### src/rtl/load_store_unit_if.sv
// Pipeline-side request/response and data-memory signals of the load/store unit.
// The misaligned trap output exists only when LSU_MISALIGN_TRAP_EN is defined.
interface load_store_unit_if;
  logic        req_valid;
  logic        req_ready;
  logic        is_load;
  logic        is_store;
  logic [2:0]  funct3;
  logic [31:0] addr;
  logic [31:0] store_data;
  logic        resp_valid;
  logic [31:0] load_data;
  logic        mem_read;
  logic        mem_wr;
  logic [31:0] mem_addr;
  logic [31:0] mem_wdata;
  logic [31:0] mem_rdata;
`ifdef LSU_MISALIGN_TRAP_EN
  logic        misaligned;

  modport slave (
    input  req_valid, is_load, is_store, funct3, addr, store_data, mem_rdata,
    output req_ready, resp_valid, load_data, mem_read, mem_wr, mem_addr, mem_wdata, misaligned
  );
  modport master (
    output req_valid, is_load, is_store, funct3, addr, store_data, mem_rdata,
    input  req_ready, resp_valid, load_data, mem_read, mem_wr, mem_addr, mem_wdata, misaligned
  );
`else
  modport slave (
    input  req_valid, is_load, is_store, funct3, addr, store_data, mem_rdata,
    output req_ready, resp_valid, load_data, mem_read, mem_wr, mem_addr, mem_wdata
  );
  modport master (
    output req_valid, is_load, is_store, funct3, addr, store_data, mem_rdata,
    input  req_ready, resp_valid, load_data, mem_read, mem_wr, mem_addr, mem_wdata
  );
`endif
endinterface

### src/rtl/load_store_unit.sv
// RV32I load/store unit: word stores direct, byte/half stores via read-modify-write.
// Define LSU_MISALIGN_TRAP_EN to trap unaligned half/word accesses instead of truncating.
module load_store_unit #(
  parameter int unsigned NUM_WORDS = 1024
) (
  input  logic             clk,
  input  logic             n_rst,
  load_store_unit_if.slave bus
);

  if (NUM_WORDS < 2) begin : g_depth_chk
    $error("load_store_unit: NUM_WORDS must be at least 2");
  end

  typedef enum logic [1:0] {IDLE, LOAD_WAIT, RMW_MERGE} state_t;

  state_t      state_q, state_d;
  logic [29:0] widx_q, widx_d;
  logic [1:0]  off_q, off_d;
  logic [2:0]  f3_q, f3_d;
  logic [15:0] sdat_q, sdat_d;

  logic        kind_ok, f3_legal, accept, mis;
  logic [1:0]  off_eff;

  function automatic logic [31:0] load_extract(input logic [31:0] word,
                                               input logic [1:0]  off,
                                               input logic [2:0]  f3);
    logic [7:0]  b;
    logic [15:0] h;
    b = word[{off, 3'b000} +: 8];
    h = off[1] ? word[31:16] : word[15:0];
    case (f3)
      3'd0:    return {{24{b[7]}}, b};
      3'd1:    return {{16{h[15]}}, h};
      3'd4:    return {24'b0, b};
      3'd5:    return {16'b0, h};
      default: return word;
    endcase
  endfunction

  function automatic logic [31:0] store_merge(input logic [31:0] word,
                                              input logic [1:0]  off,
                                              input logic        is_half,
                                              input logic [15:0] sd);
    logic [31:0] m;
    m = word;
    if (is_half) begin
      if (off[1]) m[31:16] = sd;
      else        m[15:0]  = sd;
    end else begin
      m[{off, 3'b000} +: 8] = sd[7:0];
    end
    return m;
  endfunction

  assign kind_ok  = bus.is_load ^ bus.is_store;
  assign f3_legal = bus.is_load ? (bus.funct3 != 3'd3 && bus.funct3 != 3'd6 && bus.funct3 != 3'd7)
                                : (bus.funct3 <= 3'd2);
  assign accept   = bus.req_valid && (state_q == IDLE) && kind_ok && f3_legal;

  // Natural alignment of the byte offset; halfword keeps addr[1], word forces 0.
  always_comb begin
    case (bus.funct3[1:0])
      2'd1:    off_eff = {bus.addr[1], 1'b0};
      2'd2:    off_eff = 2'b00;
      default: off_eff = bus.addr[1:0];
    endcase
  end

`ifdef LSU_MISALIGN_TRAP_EN
  logic misaligned_q, misaligned_d;

  assign mis = ((bus.funct3[1:0] == 2'd1) && bus.addr[0]) ||
               ((bus.funct3[1:0] == 2'd2) && (bus.addr[1:0] != 2'b00));
  assign misaligned_d   = accept && mis;
  assign bus.misaligned = misaligned_q;

  always_ff @(posedge clk or negedge n_rst) begin
    if (!n_rst) misaligned_q <= 1'b0;
    else        misaligned_q <= misaligned_d;
  end
`else
  assign mis = 1'b0;
`endif

  always_ff @(posedge clk or negedge n_rst) begin
    if (!n_rst) begin
      state_q <= IDLE;
      widx_q  <= '0;
      off_q   <= '0;
      f3_q    <= '0;
      sdat_q  <= '0;
    end else begin
      state_q <= state_d;
      widx_q  <= widx_d;
      off_q   <= off_d;
      f3_q    <= f3_d;
      sdat_q  <= sdat_d;
    end
  end

  always_comb begin
    state_d        = state_q;
    widx_d         = widx_q;
    off_d          = off_q;
    f3_d           = f3_q;
    sdat_d         = sdat_q;
    bus.req_ready  = 1'b0;
    bus.resp_valid = 1'b0;
    bus.load_data  = '0;
    bus.mem_read   = 1'b0;
    bus.mem_wr     = 1'b0;
    bus.mem_addr   = '0;
    bus.mem_wdata  = '0;
    case (state_q)
      IDLE: begin
        bus.req_ready = 1'b1;
        if (accept && !mis) begin
          widx_d       = bus.addr[31:2];
          off_d        = off_eff;
          f3_d         = bus.funct3;
          sdat_d       = bus.store_data[15:0];
          bus.mem_addr = {2'b00, bus.addr[31:2]};
          if (bus.is_load) begin
            bus.mem_read = 1'b1;
            state_d      = LOAD_WAIT;
          end else if (bus.funct3 == 3'd2) begin
            bus.mem_wr    = 1'b1;
            bus.mem_wdata = bus.store_data;
          end else begin
            bus.mem_read = 1'b1;
            state_d      = RMW_MERGE;
          end
        end
      end
      LOAD_WAIT: begin
        bus.resp_valid = 1'b1;
        bus.load_data  = load_extract(bus.mem_rdata, off_q, f3_q);
        state_d        = IDLE;
      end
      RMW_MERGE: begin
        bus.mem_wr    = 1'b1;
        bus.mem_addr  = {2'b00, widx_q};
        bus.mem_wdata = store_merge(bus.mem_rdata, off_q, f3_q[0], sdat_q);
        state_d       = IDLE;
      end
      default: state_d = IDLE;
    endcase
  end

endmodule

### src/flat_wrapper.sv
// flat-port wrapper written by rule: the top's interface ports become plain ports
module load_store_unit_flat 
#(
  parameter int unsigned NUM_WORDS = 1024
)
  (clk, n_rst, bus_req_valid, bus_is_load, bus_is_store, bus_funct3, bus_addr, bus_store_data, bus_mem_rdata, bus_req_ready, bus_resp_valid, bus_load_data, bus_mem_read, bus_mem_wr, bus_mem_addr, bus_mem_wdata);
  load_store_unit_if bus_i ();
  input  logic clk;
  input  logic n_rst;
  input wire logic [$bits(bus_i.req_valid)-1:0] bus_req_valid;
  input wire logic [$bits(bus_i.is_load)-1:0] bus_is_load;
  input wire logic [$bits(bus_i.is_store)-1:0] bus_is_store;
  input wire logic [$bits(bus_i.funct3)-1:0] bus_funct3;
  input wire logic [$bits(bus_i.addr)-1:0] bus_addr;
  input wire logic [$bits(bus_i.store_data)-1:0] bus_store_data;
  input wire logic [$bits(bus_i.mem_rdata)-1:0] bus_mem_rdata;
  output wire logic [$bits(bus_i.req_ready)-1:0] bus_req_ready;
  output wire logic [$bits(bus_i.resp_valid)-1:0] bus_resp_valid;
  output wire logic [$bits(bus_i.load_data)-1:0] bus_load_data;
  output wire logic [$bits(bus_i.mem_read)-1:0] bus_mem_read;
  output wire logic [$bits(bus_i.mem_wr)-1:0] bus_mem_wr;
  output wire logic [$bits(bus_i.mem_addr)-1:0] bus_mem_addr;
  output wire logic [$bits(bus_i.mem_wdata)-1:0] bus_mem_wdata;
  assign bus_i.req_valid = bus_req_valid;
  assign bus_i.is_load = bus_is_load;
  assign bus_i.is_store = bus_is_store;
  assign bus_i.funct3 = bus_funct3;
  assign bus_i.addr = bus_addr;
  assign bus_i.store_data = bus_store_data;
  assign bus_i.mem_rdata = bus_mem_rdata;
  assign bus_req_ready = bus_i.req_ready;
  assign bus_resp_valid = bus_i.resp_valid;
  assign bus_load_data = bus_i.load_data;
  assign bus_mem_read = bus_i.mem_read;
  assign bus_mem_wr = bus_i.mem_wr;
  assign bus_mem_addr = bus_i.mem_addr;
  assign bus_mem_wdata = bus_i.mem_wdata;
  load_store_unit #(.NUM_WORDS(NUM_WORDS)) u_core (.clk(clk), .n_rst(n_rst), .bus(bus_i));
endmodule
### config.mk
export PLATFORM = ihp-sg13g2
export DESIGN_NAME = load_store_unit_flat
export DESIGN_NICKNAME = d
export VERILOG_FILES = /design/src/rtl/load_store_unit_if.sv /design/src/rtl/load_store_unit.sv /design/src/flat_wrapper.sv
export SDC_FILE = /design/constraint.sdc
export NUM_CORES = 1
export LEC_CHECK = 0
export BUFFER_PORTS_ARGS = -buffer_cell sg13g2_buf_2
export CAP_MARGIN = 20
export CORE_ASPECT_RATIO = 1.1
export CORE_MARGIN = 20
export CORE_UTILIZATION = 55
export CTS_CLUSTER_DIAMETER = 30
export CTS_CLUSTER_SIZE = 5
export DETAILED_ROUTE_END_ITERATION = 8
export HOLD_SLACK_MARGIN = 0.12
export PLACE_DENSITY_LB_ADDON = 0.08
export RECOVER_POWER = 25
export SKIP_LAST_GASP = 1
export SLEW_MARGIN = 10
export SYNTH_ARGS = -nofsm -noshare
export SYNTH_HDL_FRONTEND = slang
export SYNTH_SLANG_ARGS = --single-unit
### constraint.sdc
create_clock -name clk -period 1.45 [get_ports clk]
set_input_delay 0.0725 -clock clk [delete_from_list [all_inputs] [get_ports clk]]
set_output_delay 0.0725 -clock clk [all_outputs]
set_load 0.02 [all_outputs]
Word-level counts from Yosys, hierarchy flattened --
Index checks and enable logic that the tools add are counted.
Operators by class: divide/modulo/power cells 0, $mul 0, reductions and logical operators 9, equal/unequal tests 13, add/subtract/negate cells 1, order comparisons 1, bitwise gates (word level) 1, shifts and indexed selects 3, mux-type cells 29
Operators by type and width (number):
- $mux W32 | 5
- $pmux W32 S2 | 2
- $pmux W32 S4 | 1
- $mux W16 | 3
- $bwmux W32 | 1
- $shift A8 B7 Y32 const A | 1
- $shiftx A32 B6 Y8 | 1
- $shiftx A8 B7 Y32 | 1
- $mux W30 | 1
- $mux W1 | 10
- $ne A3 B3 Y1 const B | 3
- $mux W2 | 4
- $neg A5 Y7 | 1
- $eq A3 B3 Y1 const B | 2
- $logic_and A1 B1 Y1 | 5
- $eq A2 B1 Y1 const B | 2
- $eq A2 B2 Y1 const B | 2
- $pmux W2 S2 | 1
- $reduce_and A2 Y1 | 2
- $eq A3 B1 Y1 const B | 1
- $eq A3 B2 Y1 const B | 1
- $le A3 B2 Y1 const B | 1
- $logic_not A3 Y1 | 1
- $ne A3 B2 Y1 const B | 1
- 4 further kinds | 4
Storage, ports and cells: latch bits 0, output and inout port bits 100, RAM bits 0, register bits 53, bits of input ports 104, ROM bits 0, memories 0

Logic depth before layout (Yosys ltp) --
Gate-level depths: netlist (run 1).
depth in word-level cells 7, mapped depth 8, mapped depth without buffers 4

Worst setup path after synthesis (run 1) --
Ideal clock, no wire load.
path kind register -> output, start reg u_core.state_q[0], end out bus_mem_wdata[10], stages on the path, launching flop included 6, data arrival time 1.035 ns, path buffers 1, data required time 1.378 ns, path slack 0.343 ns, cell sequence dfrbpq_1 nor2_2 nand4_1 nor3_2 buf_8 a21o_1
Between the ends: word-level cells in the longest chain between the ends 6
RTL lines:
- from (decl) | line load_store_unit.sv:17 | state_t state_q, state_d;
- from (signal assigned) | line load_store_unit.sv:95 | state_q <= state_d;
- $logic_not A2 Y1 | line load_store_unit.sv:60, load_store_unit.sv:116
- $logic_and A1 B1 Y1 (3 in series) | line load_store_unit.sv:60 | assign accept = bus.req_valid && (state_q == IDLE) && kind_ok && f3_legal;
- $mux W32 | line load_store_unit.sv:119 | if (accept && !mis) begin
- $pmux W32 S2 (*) | line load_store_unit.sv:116 | case (state_q)
- to (decl) | line flat_wrapper.sv:23 | output wire logic [$bits(bus_i.mem_wdata)-1:0] bus_mem_wdata;
Every way passes the cells marked *; elsewhere a longest branch is shown, timed or not.

Worst setup path in the final report (run 1) --
start reg u_core.state_q[0], end out bus_mem_addr[2]
Between the ends: word-level cells in the longest chain between the ends 6
RTL lines:
- $logic_not A2 Y1 | line load_store_unit.sv:60, load_store_unit.sv:116
- $logic_and A1 B1 Y1 (3 in series) | line load_store_unit.sv:60
- $mux W30 | line load_store_unit.sv:119
- $pmux W32 S2 (*) | line load_store_unit.sv:116
- to (decl) | line flat_wrapper.sv:22 | output wire logic [$bits(bus_i.mem_addr)-1:0] bus_mem_addr;
Marks and branches as above.

==> results of run 1 <==
[sequential cells by signal (all words and copies together) (netlist names)]
signal / count
u_core.state_q: 2
u_core.sdat_q: 16
u_core.widx_q: 30
u_core.off_q: 2
u_core.f3_q: 3
[power by group through the flow]
stage / combinational, mW / clock, mW / sequential (mW)
6_report: 1.39 / 0.552 / 2.60
2_1_floorplan: 0.840 / 0 / 2.53
3_5_place_dp: 1.20 / 0 / 2.60
5_1_grt: 1.49 / 0.604 / 2.63
4_1_cts: 1.32 / 0.554 / 2.58
3_3_place_gp: 1.17 / 0 / 2.59
[per-stage QoR]
step / setup WS [ns] / hold slack (ns)
floorplan: 0.3427 / 0.1304
global placement: 0.1950 / 0.2271
detailed placement: 0.1561 / 0.2326
CTS: -0.007734 / 0.3224
global route: -0.02623 / 0.3322
finish: 0.05407 / 0.3210
[kinds of logic after synthesis]
group,after synthesis,share of synthesized area [%]
and+or+nand+nor,176,20.24
muxes,54,12.63
other,1,0.09357
AOI/OAI and AO/OA,183,25.96
DFF,53,33.48
buffers and inverters,64,7.603
[worst max-delay path by stage]
stage | end | cells after the start
floorplan | bus_mem_wdata[10] | 5
global placement | bus_mem_addr[4] | 6
detailed placement | bus_load_data[12] | 8
CTS | bus_mem_addr[25] | 8
global route | bus_load_data[17] | 7
finish | bus_mem_addr[2] | 7
[repair_timing]
action                                  CTS  global route
endpoints found under the setup margin   68            92
hold buffers                             56             0
setup buffers                             9             6
hold endpoints to repair                 56             0
pin swaps                                 3             4
gates resized for setup                  19            45
[cell usage after synthesis]
cell       n
mux2_1    54
buf_1     29
and3_1     3
inv_1      7
a22oi_1   13
tielo      1
nand4_1    4
and4_1     1
nand2b_1   7
nor2b_1   10
and2_1    34
buf_4      8
nor3_1     2
nor3_2     1
a221oi_1  16
or2_1     18
a21o_1    67
nand3_1   37
a21oi_1   24
nand3b_1   7
dfrbpq_1  53
nor2_1    17
nand2_1   32
nand2_2    1
o21ai_1   63
buf_2     17
nor2_2     2
buf_8      3
[layout make-up]
class | count | area (sq um)
multi-input combinational | 413 | 4581
timing repair buffer | 363 | 3683
sequential | 53 | 2607
fill | 549 | 2569
clock buffer | 9 | 130.6
inverter | 7 | 41.73
clock inverter | 3 | 16.33
tie | 2 | 14.52
[routing by layer]
layer / vias to the layer above / routed length [um] / global-route usage [%]
Metal3: 301 / 9987 / 17.62
Metal2: 2432 / 12870 / 34.95
Metal1: 2569 / - / -
Metal5: - / 37 / 0
Metal4: 8 / 2140 / 1.230
==> flow_summary.json, run 1 <==
{
  "cap_violations": 0,
  "final_util_pct": 81.17,
  "final_antenna_net_count": 0,
  "critPathArrivalTime_ns": 1.32,
  "fmax_ghz": 0.7164,
  "path_cells": "nor2_2 > and2_2 > and3_2 > buf_4 > buf_4 > a21o_1 > buf_2",
  "dp.cells": 768,
  "crit_path_start_kind": "flop",
  "final_common_cell": "buf_2",
  "regToRegSetupSlack_ns": 0.16,
  "placementRows": 32,
  "netlist-cell-type-count": 28,
  "avgViaCountPerCell": 6.247,
  "grt_pass1_wl_um": 36400,
  "port_buffers": 201,
  "totalPowerFinal_mw": 4.540,
  "hold_path_depth": 1,
  "htree_levels": 3,
  "rsz0062_at_grt": "true",
  "ir_drop_uv": 5872,
  "layoutNonFillerInstCount": 850,
  "num_tap_cells": 0,
  "routed_wirelength_um": 25030,
  "final.setup.tns_ns": 0,
  "stdcell_area_sq_um": 11080,
  "avgSynthCellArea_sq_um": 14.61,
  "yosys-top-cells-area": "dfrbpq_1 (33%), mux2_1 (13%), a21o_1 (11%)",
  "die_y_um": 164.6,
  "synth_area_sq_um": 7757,
  "yosysSeqAreaShare_pct": 33.48,
  "drt_iter0_drc": 475,
  "drv_fanout": 0,
  "setup_viol": 0,
  "core_sq_um": 13640,
  "place_area_sq_um": 9725,
  "r2r_start": "u_core.state_q[0]",
  "cts_sinks": 53,
  "ys_warn_count": 1,
  "fin_skew_ns": 0.01089,
  "layout_common_cells": "buf_2 (234), a21o_1 (67), o21ai_1 (63)",
  "clk_latency_ns": 0.24,
  "dr.pass1.iters": 5,
  "fin_crit_ns": 1.396,
  "r2r.worst_path.cells": 6,
  "vias": 5310,
  "endpoint_kind": "output pin",
  "grt_overflow_total": 0,
  "cp_top_family": "simple AND/OR/NAND/NOR gates",
  "cts_buffers": 9,
  "critPathLaunch": "u_core.state_q[0]",
  "antenna_found_initial": 0,
  "hp-start": "u_core.widx_q[15]",
  "worst-path-buf-inv": 3,
  "max_stage_delay_ns": 0.21,
  "p_seq_share_pct": 57.3,
  "slew_viol_final": 0,
  "synth-seq-cells": 53,
  "rr_endpoint": "u_core.sdat_q[8]",
  "pwr-share-clk_pct": 12.2,
  "drive_above_1_share_pct": 32.00,
  "min_delay_worst_endpoint": "u_core.widx_q[15]",
  "grt_max_degree": 9,
  "power_switching_mw": 1.191,
  "clk_transition_reported_paths_ns": 0.05,
  "relSlewSlack_pct": 88.38,
  "drc_errors": 0,
  "p_sw_share_pct": 26.23,
  "finalHoldViolations": 0,
  "area_delta_synth_final_pct": 42.78,
  "cp_max_fo": 8,
  "power.leakage_nw": 260.6,
  "p_int_mw": 3.349,
  "pin_count": 204,
  "pwr_density_cell_nw_per_um2": 409.9,
  "cp.required_ns": 1.38,
  "dp.final_hpwl_um": 18850,
  "root_buffer": "buf_4",
  "cts_buffer_depth": 2,
  "place_congestion": 0.5995,
  "cts_tree": "done",
  "synth_top_cell_by_area": "dfrbpq_1",
  "finalCritPeriodShare_pct": 96.27,
  "grt_pass1_vias": 5128,
  "outcome": "complete, no violations",
  "grt_use_total_pct": 12.80,
  "start_util_pct": 56.85,
  "synth_cells": 531,
  "worst_path_max_delay_cell": "dfrbpq_2",
  "routedWlPerCell_um": 29.45,
  "comb_power_share_pct": 30.5,
  "synth_top_area_share_pct": 33.48,
  "tightest_slew_ns": 0.2914,
  "die_w_um": 153.2,
  "die_area_sq_um": 25210,
  "crit_top_cell": "buf_4",
  "path_class": "reg -> out",
  "nNetsFinal": 953,
  "insertedDiodeCount": 0,
  "hold_class": "reg -> reg"
}
Note: power is estimated with default switching activity, not from simulation.
==> inputs of run 2 (changes only) <==
GPL_TIMING_DRIVEN = 0   (was default)
==> flow_summary.json, run 2 (synthesis gave the netlist of run 1 again) <==
{
  "worst_slack_ns": -0.1485,
  "vias": 6479,
  "multi_input_area_sq_um": 4594,
  "grt_use_total_pct": 14.63,
  "root_buffer": "buf_4",
  "area_delta_synth_final_pct": 64.02,
  "top_register": "u_core.widx_q",
  "drv_fanout": 0,
  "rr_endpoint": "u_core.widx_q[20]",
  "routed_wirelength_um": 35360,
  "cap_violations": 0,
  "layout_common_cells": "buf_2 (184), buf_1 (73), a21o_1 (67)",
  "outcome": "finished with violations",
  "drc_errors": 0,
  "pwr_density_cell_nw_per_um2": 398.2,
  "critPathArrivalTime_ns": 1.53,
  "slew_viol_final": 0,
  "core_sq_um": 13640,
  "finalHoldViolations": 0,
  "fillers": 296,
  "die_w_um": 153.2,
  "drt_iter0_drc": 888,
  "cts_sinks": 53,
  "fmax_ghz": 0.6256,
  "worst_path_max_delay_cell": "nand4_1",
  "dr.pass1.iters": 5,
  "insertedDiodeCount": 0,
  "final_antenna_net_count": 0,
  "dp.final_hpwl_um": 20720,
  "path_cells": "nor2_2 > nand4_1 > nor3_2 > buf_8 > buf_16 > buf_16 > a21o_1 > buf_8",
  "max_stage_delay_ns": 0.24,
  "relSlewSlack_pct": 87.74,
  "start_util_pct": 56.85,
  "grt_pass1_wl_um": 41060,
  "pin_count": 204,
  "path_class": "reg -> out",
  "largest_reg_flops": 30,
  "fin_skew_ns": 0.007492,
  "clk_latency_ns": 0.25,
  "cp_max_fo": 8,
  "largestRegisters": "u_core.widx_q: 30 flops, u_core.sdat_q: 16 flops, u_core.f3_q: 3 flops",
  "grt_pass1_vias": 5502,
  "layoutNonFillerInstCount": 888,
  "hold_class": "in -> async",
  "avgViaCountPerCell": 7.296,
  "placementRows": 32,
  "ir_drop_uv": 9089,
  "critPathLaunch": "u_core.state_q[1]",
  "grt_overflow_total": 0,
  "seq_area_sq_um": 2605,
  "final_util_pct": 93.24,
  "num_tap_cells": 0,
  "cts_tree": "done",
  "routedWlPerCell_um": 39.82,
  "r2r.worst_path.cells": 8,
  "die_y_um": 164.6,
  "pre_cts_ws_ns": -0.1834,
  "antenna_found_initial": 0,
  "setup_viol": 101,
  "rsz0062_at_grt": "true",
  "die_area_sq_um": 25210,
  "htree_levels": 3,
  "grt_max_degree": 9,
  "drive_above_1_share_pct": 33.90,
  "cp.required_ns": 1.38,
  "crit_path_start_kind": "flop",
  "nNetsFinal": 991,
  "cts_buffers": 9,
  "power.leakage_nw": 240.7,
  "fin_crit_ns": 1.598,
  "final_common_cell": "buf_2",
  "r2r_start": "u_core.state_q[1]",
  "regToRegSetupSlack_ns": -0.02,
  "place_congestion": 0.5986,
  "dp.cells": 787,
  "totalPowerFinal_mw": 5.067,
  "clk_transition_reported_paths_ns": 0.05,
  "finalCritPeriodShare_pct": 110.2,
  "failed_checks": "negative setup slack",
  "port_buffers": 201,
  "tightest_slew_ns": 0.3074,
  "cts_buffer_depth": 2,
  "endpoint_kind": "output pin"
}
run 2: how the worst max path moves through the flow:
stage                                    to  slack (ns)  cells after the start
after floorplan           bus_mem_wdata[10]        0.34                      5
after global placement    bus_mem_wdata[27]        0.21                      6
final                     bus_mem_wdata[28]       -0.15                      8
after detailed placement  u_core.widx_q[11]       -0.18                      8
after CTS                 bus_mem_wdata[17]       -0.02                      9
after global routing          bus_req_ready       -0.19                     12
run 2: repair_timing:
item                                    in CTS  in global routing
endpoints found under the setup margin     127                123
pin swaps                                    9                 48
resized for setup                           67                106
hold buffers                                55                  0
hold endpoints to repair                    53                  0
setup buffers                               21                 22
run 2: layout make-up:
class | count | area share (%)
Multi-Input combinational cell | 413 | 36.11
Clock inverter | 3 | 0.1284
Timing Repair Buffer | 349 | 35.60
Tie cell | 2 | 0.1141
Sequential cell | 53 | 20.48
Inverter | 7 | 0.3565
Buffer | 52 | 6.189
Clock buffer | 9 | 1.027
run 2: through the flow:
stage          area (sq um)  TNS [ns]  hold slack [ns]
2_1_floorplan          7764         0           0.1304
3_3_place_gp           9587         0           0.2231
3_5_place_dp           9979    -6.283           0.2212
4_1_cts               11470   -0.1124           0.1853
5_1_grt               12720    -11.09           0.2248
6_report              12720    -6.282           0.2247
run 2: worst max-delay path: cells and delay by family (launching register included):
kind            cells  cell delay (ns)
simple gates        3             0.52
buf+inv             4             0.39
flops               1             0.22
compound gates      1             0.14
run 2: routing by layer:
metal	part of all wire, %	wire length (um)	GRT usage (%)
Metal3	39	13840	20.99
Metal2	44	15610	39.50
Metal5	0.65	230	0
Metal4	16	5676	0.6524
run 2: power by group:
| part | internal [mW] | switching (mW) | total, mW |
|---|---|---|---|
| clock | 0.237 | 0.373 | 0.610 |
| combinational | 0.903 | 0.929 | 1.83 |
| sequential | 2.41 | 0.213 | 2.63 |
==> inputs of run 3 (changes only) <==
CORE_UTILIZATION = 50   (was 55)
==> flow_summary.json, run 3 (synthesis gave the netlist of run 1 again) <==
{
  "outcome": "finished with violations",
  "failed_checks": "negative setup slack",
  "final_antenna_net_count": 0,
  "endpoint_kind": "output pin",
  "clk_transition_reported_paths_ns": 0.06,
  "grt_pass1_wl_um": 40020,
  "hold_class": "in -> async",
  "r2r.worst_path.cells": 8,
  "worst-path-buf-inv": 5,
  "rsz0062_at_grt": "true",
  "pre_cts_ws_ns": -0.1503,
  "antenna_found_initial": 0,
  "vias": 5665,
  "dp.final_hpwl_um": 20950,
  "avgViaCountPerCell": 6.416,
  "route.metal3.wl_um": 11660,
  "cts_sinks": 53,
  "htree_levels": 3,
  "r2r_start": "u_core.state_q[1]",
  "critPathArrivalTime_ns": 1.44,
  "clk_latency_ns": 0.24,
  "grt_overflow_total": 0,
  "fin_crit_ns": 1.514,
  "core_sq_um": 14790,
  "path_class": "reg -> out",
  "insertedDiodeCount": 0,
  "grt_use_total_pct": 13.14,
  "final_common_cell": "buf_2",
  "place_congestion": 0.6179,
  "rr_endpoint": "u_core.sdat_q[7]",
  "crit_path_start_kind": "flop",
  "routedWlPerCell_um": 32.59,
  "slew_viol_final": 0,
  "cts_buffer_depth": 2,
  "hold_slack_ns": 0.2256,
  "fin_skew_ns": 0.01256,
  "largestRegisters": "u_core.widx_q: 30 flops, u_core.sdat_q: 16 flops, u_core.f3_q: 3 flops",
  "top_layer": "Metal5",
  "placementRows": 33,
  "worst_path_max_delay_cell": "dfrbpq_2",
  "port_buffers": 201,
  "start_util_pct": 52.45,
  "drive_above_1_share_pct": 34.54,
  "regToRegSetupSlack_ns": 0.05,
  "finalCritPeriodShare_pct": 104.4,
  "cp.required_ns": 1.38,
  "cp_max_fo": 8,
  "layout_common_cells": "buf_2 (196), a21o_1 (67), buf_1 (64)",
  "grt_pass1_vias": 5516,
  "final_util_pct": 84.43,
  "grt_max_degree": 9,
  "power.leakage_nw": 292.0,
  "drc_errors": 0,
  "tightest_slew_ns": 0.2813,
  "metal4_length_um": 2298,
  "dr.pass1.iters": 5,
  "crit_top_cell": "buf_8",
  "finalHoldViolations": 0,
  "pin_count": 204,
  "area_delta_synth_final_pct": 60.98,
  "fmax_ghz": 0.6606,
  "stdcell_area_sq_um": 12490,
  "max_stage_delay_ns": 0.20,
  "cap_violations": 0,
  "largest_reg_flops": 30,
  "wl_metal2_um": 14780,
  "totalPowerFinal_mw": 4.826,
  "setup_viol": 24,
  "die_w_um": 158.8,
  "die_y_um": 170.6,
  "drt_iter0_drc": 479,
  "cp_top_family": "buffers and inverters",
  "relSlewSlack_pct": 88.78,
  "routed_wirelength_um": 28780,
  "pwr_density_cell_nw_per_um2": 386.5,
  "cts_buffers": 9,
  "place_area_sq_um": 9979,
  "num_tap_cells": 0,
  "worst_slack_ns": -0.06386,
  "top_register": "u_core.widx_q",
  "cts_tree": "done",
  "root_buffer": "buf_4",
  "die_area_sq_um": 27090,
  "path_cells": "nor2_2 > nand4_1 > buf_1 > nor3_2 > buf_8 > buf_8 > buf_16 > a21o_1 > buf_8",
  "drv_fanout": 0,
  "nNetsFinal": 986,
  "ir_drop_uv": 5063
}
-- run 3: cell types whose count changed in the layout (fill, tap and decap cells not counted), moves of 4 or more --
cell    delta
buf_2     +12
buf_8      -4
buf_1      -9
buf_16     -4
-- run 3: worst reg2reg max path, stage delays in order (launching register included) --
cell and delay (ns):
dfrbpq_2 0.20, nor2_2 0.08, and2_2 0.12, and3_1 0.14, buf_8 0.09, buf_16 0.07, buf_4 0.10, buf_1 0.25
mux2_1 0.22
-- run 3: cell type report --
type / instances / area [sq um]
tie cells: 2 / 14.52
clock inverters: 3 / 16.33
fillers: 539 / 2302
clock buffers: 9 / 130.6
multi-input cells: 413 / 4596
plain buffers: 51 / 702.2
inverters: 7 / 41.73
flip-flops and latches: 53 / 2605
repair buffers: 345 / 4380
-- run 3: how the worst max path moves through the flow --
stage / endpoint / start / slack, ns / cells after the start
3_5_place_dp: u_core.sdat_q[5] / u_core.state_q[0] / -0.15 / 8
3_3_place_gp: bus_mem_wdata[8] / u_core.state_q[0] / 0.23 / 6
6_report: bus_mem_wdata[25] / u_core.state_q[1] / -0.06 / 9
5_1_grt: bus_mem_wdata[30] / u_core.state_q[1] / -0.13 / 9
2_1_floorplan: bus_mem_wdata[10] / u_core.state_q[0] / 0.34 / 5
4_1_cts: bus_mem_addr[9] / u_core.state_q[1] / 0.0002 / 8
-- run 3: power by group --
group	total, mW	switching (mW)	internal [mW]
clock	0.572	0.336	0.236
combinational	1.66	0.794	0.866
sequential	2.59	0.178	2.41
-- run 3: repair_timing --
action | 4_1_cts | 5_1_grt
hold buffers | 54 | 0
resized for setup | 69 | 89
cloned | 0 | 0
setup buffers | 21 | 17
setup endpoints to repair | 127 | 109
pin swaps | 6 | 38
hold endpoints to repair | 53 | 0
-- run 3: layer usage --
layer   vias to the layer above  track usage [%]
Metal5                        -                0
Metal4                        8            1.322
Metal3                      348            19.37
Metal2                     2670            34.05
Metal1                     2639                -
-- run 3: stage by stage --
| step | setup TNS (ns) | cells |
|---|---|---|
| floorplan | 0 | 532 |
| global route | -4.352 | 883 |
| CTS | 0 | 871 |
| finish | -1.010 | 883 |
| detailed placement | -5.703 | 787 |
| global placement | 0 | 733 |
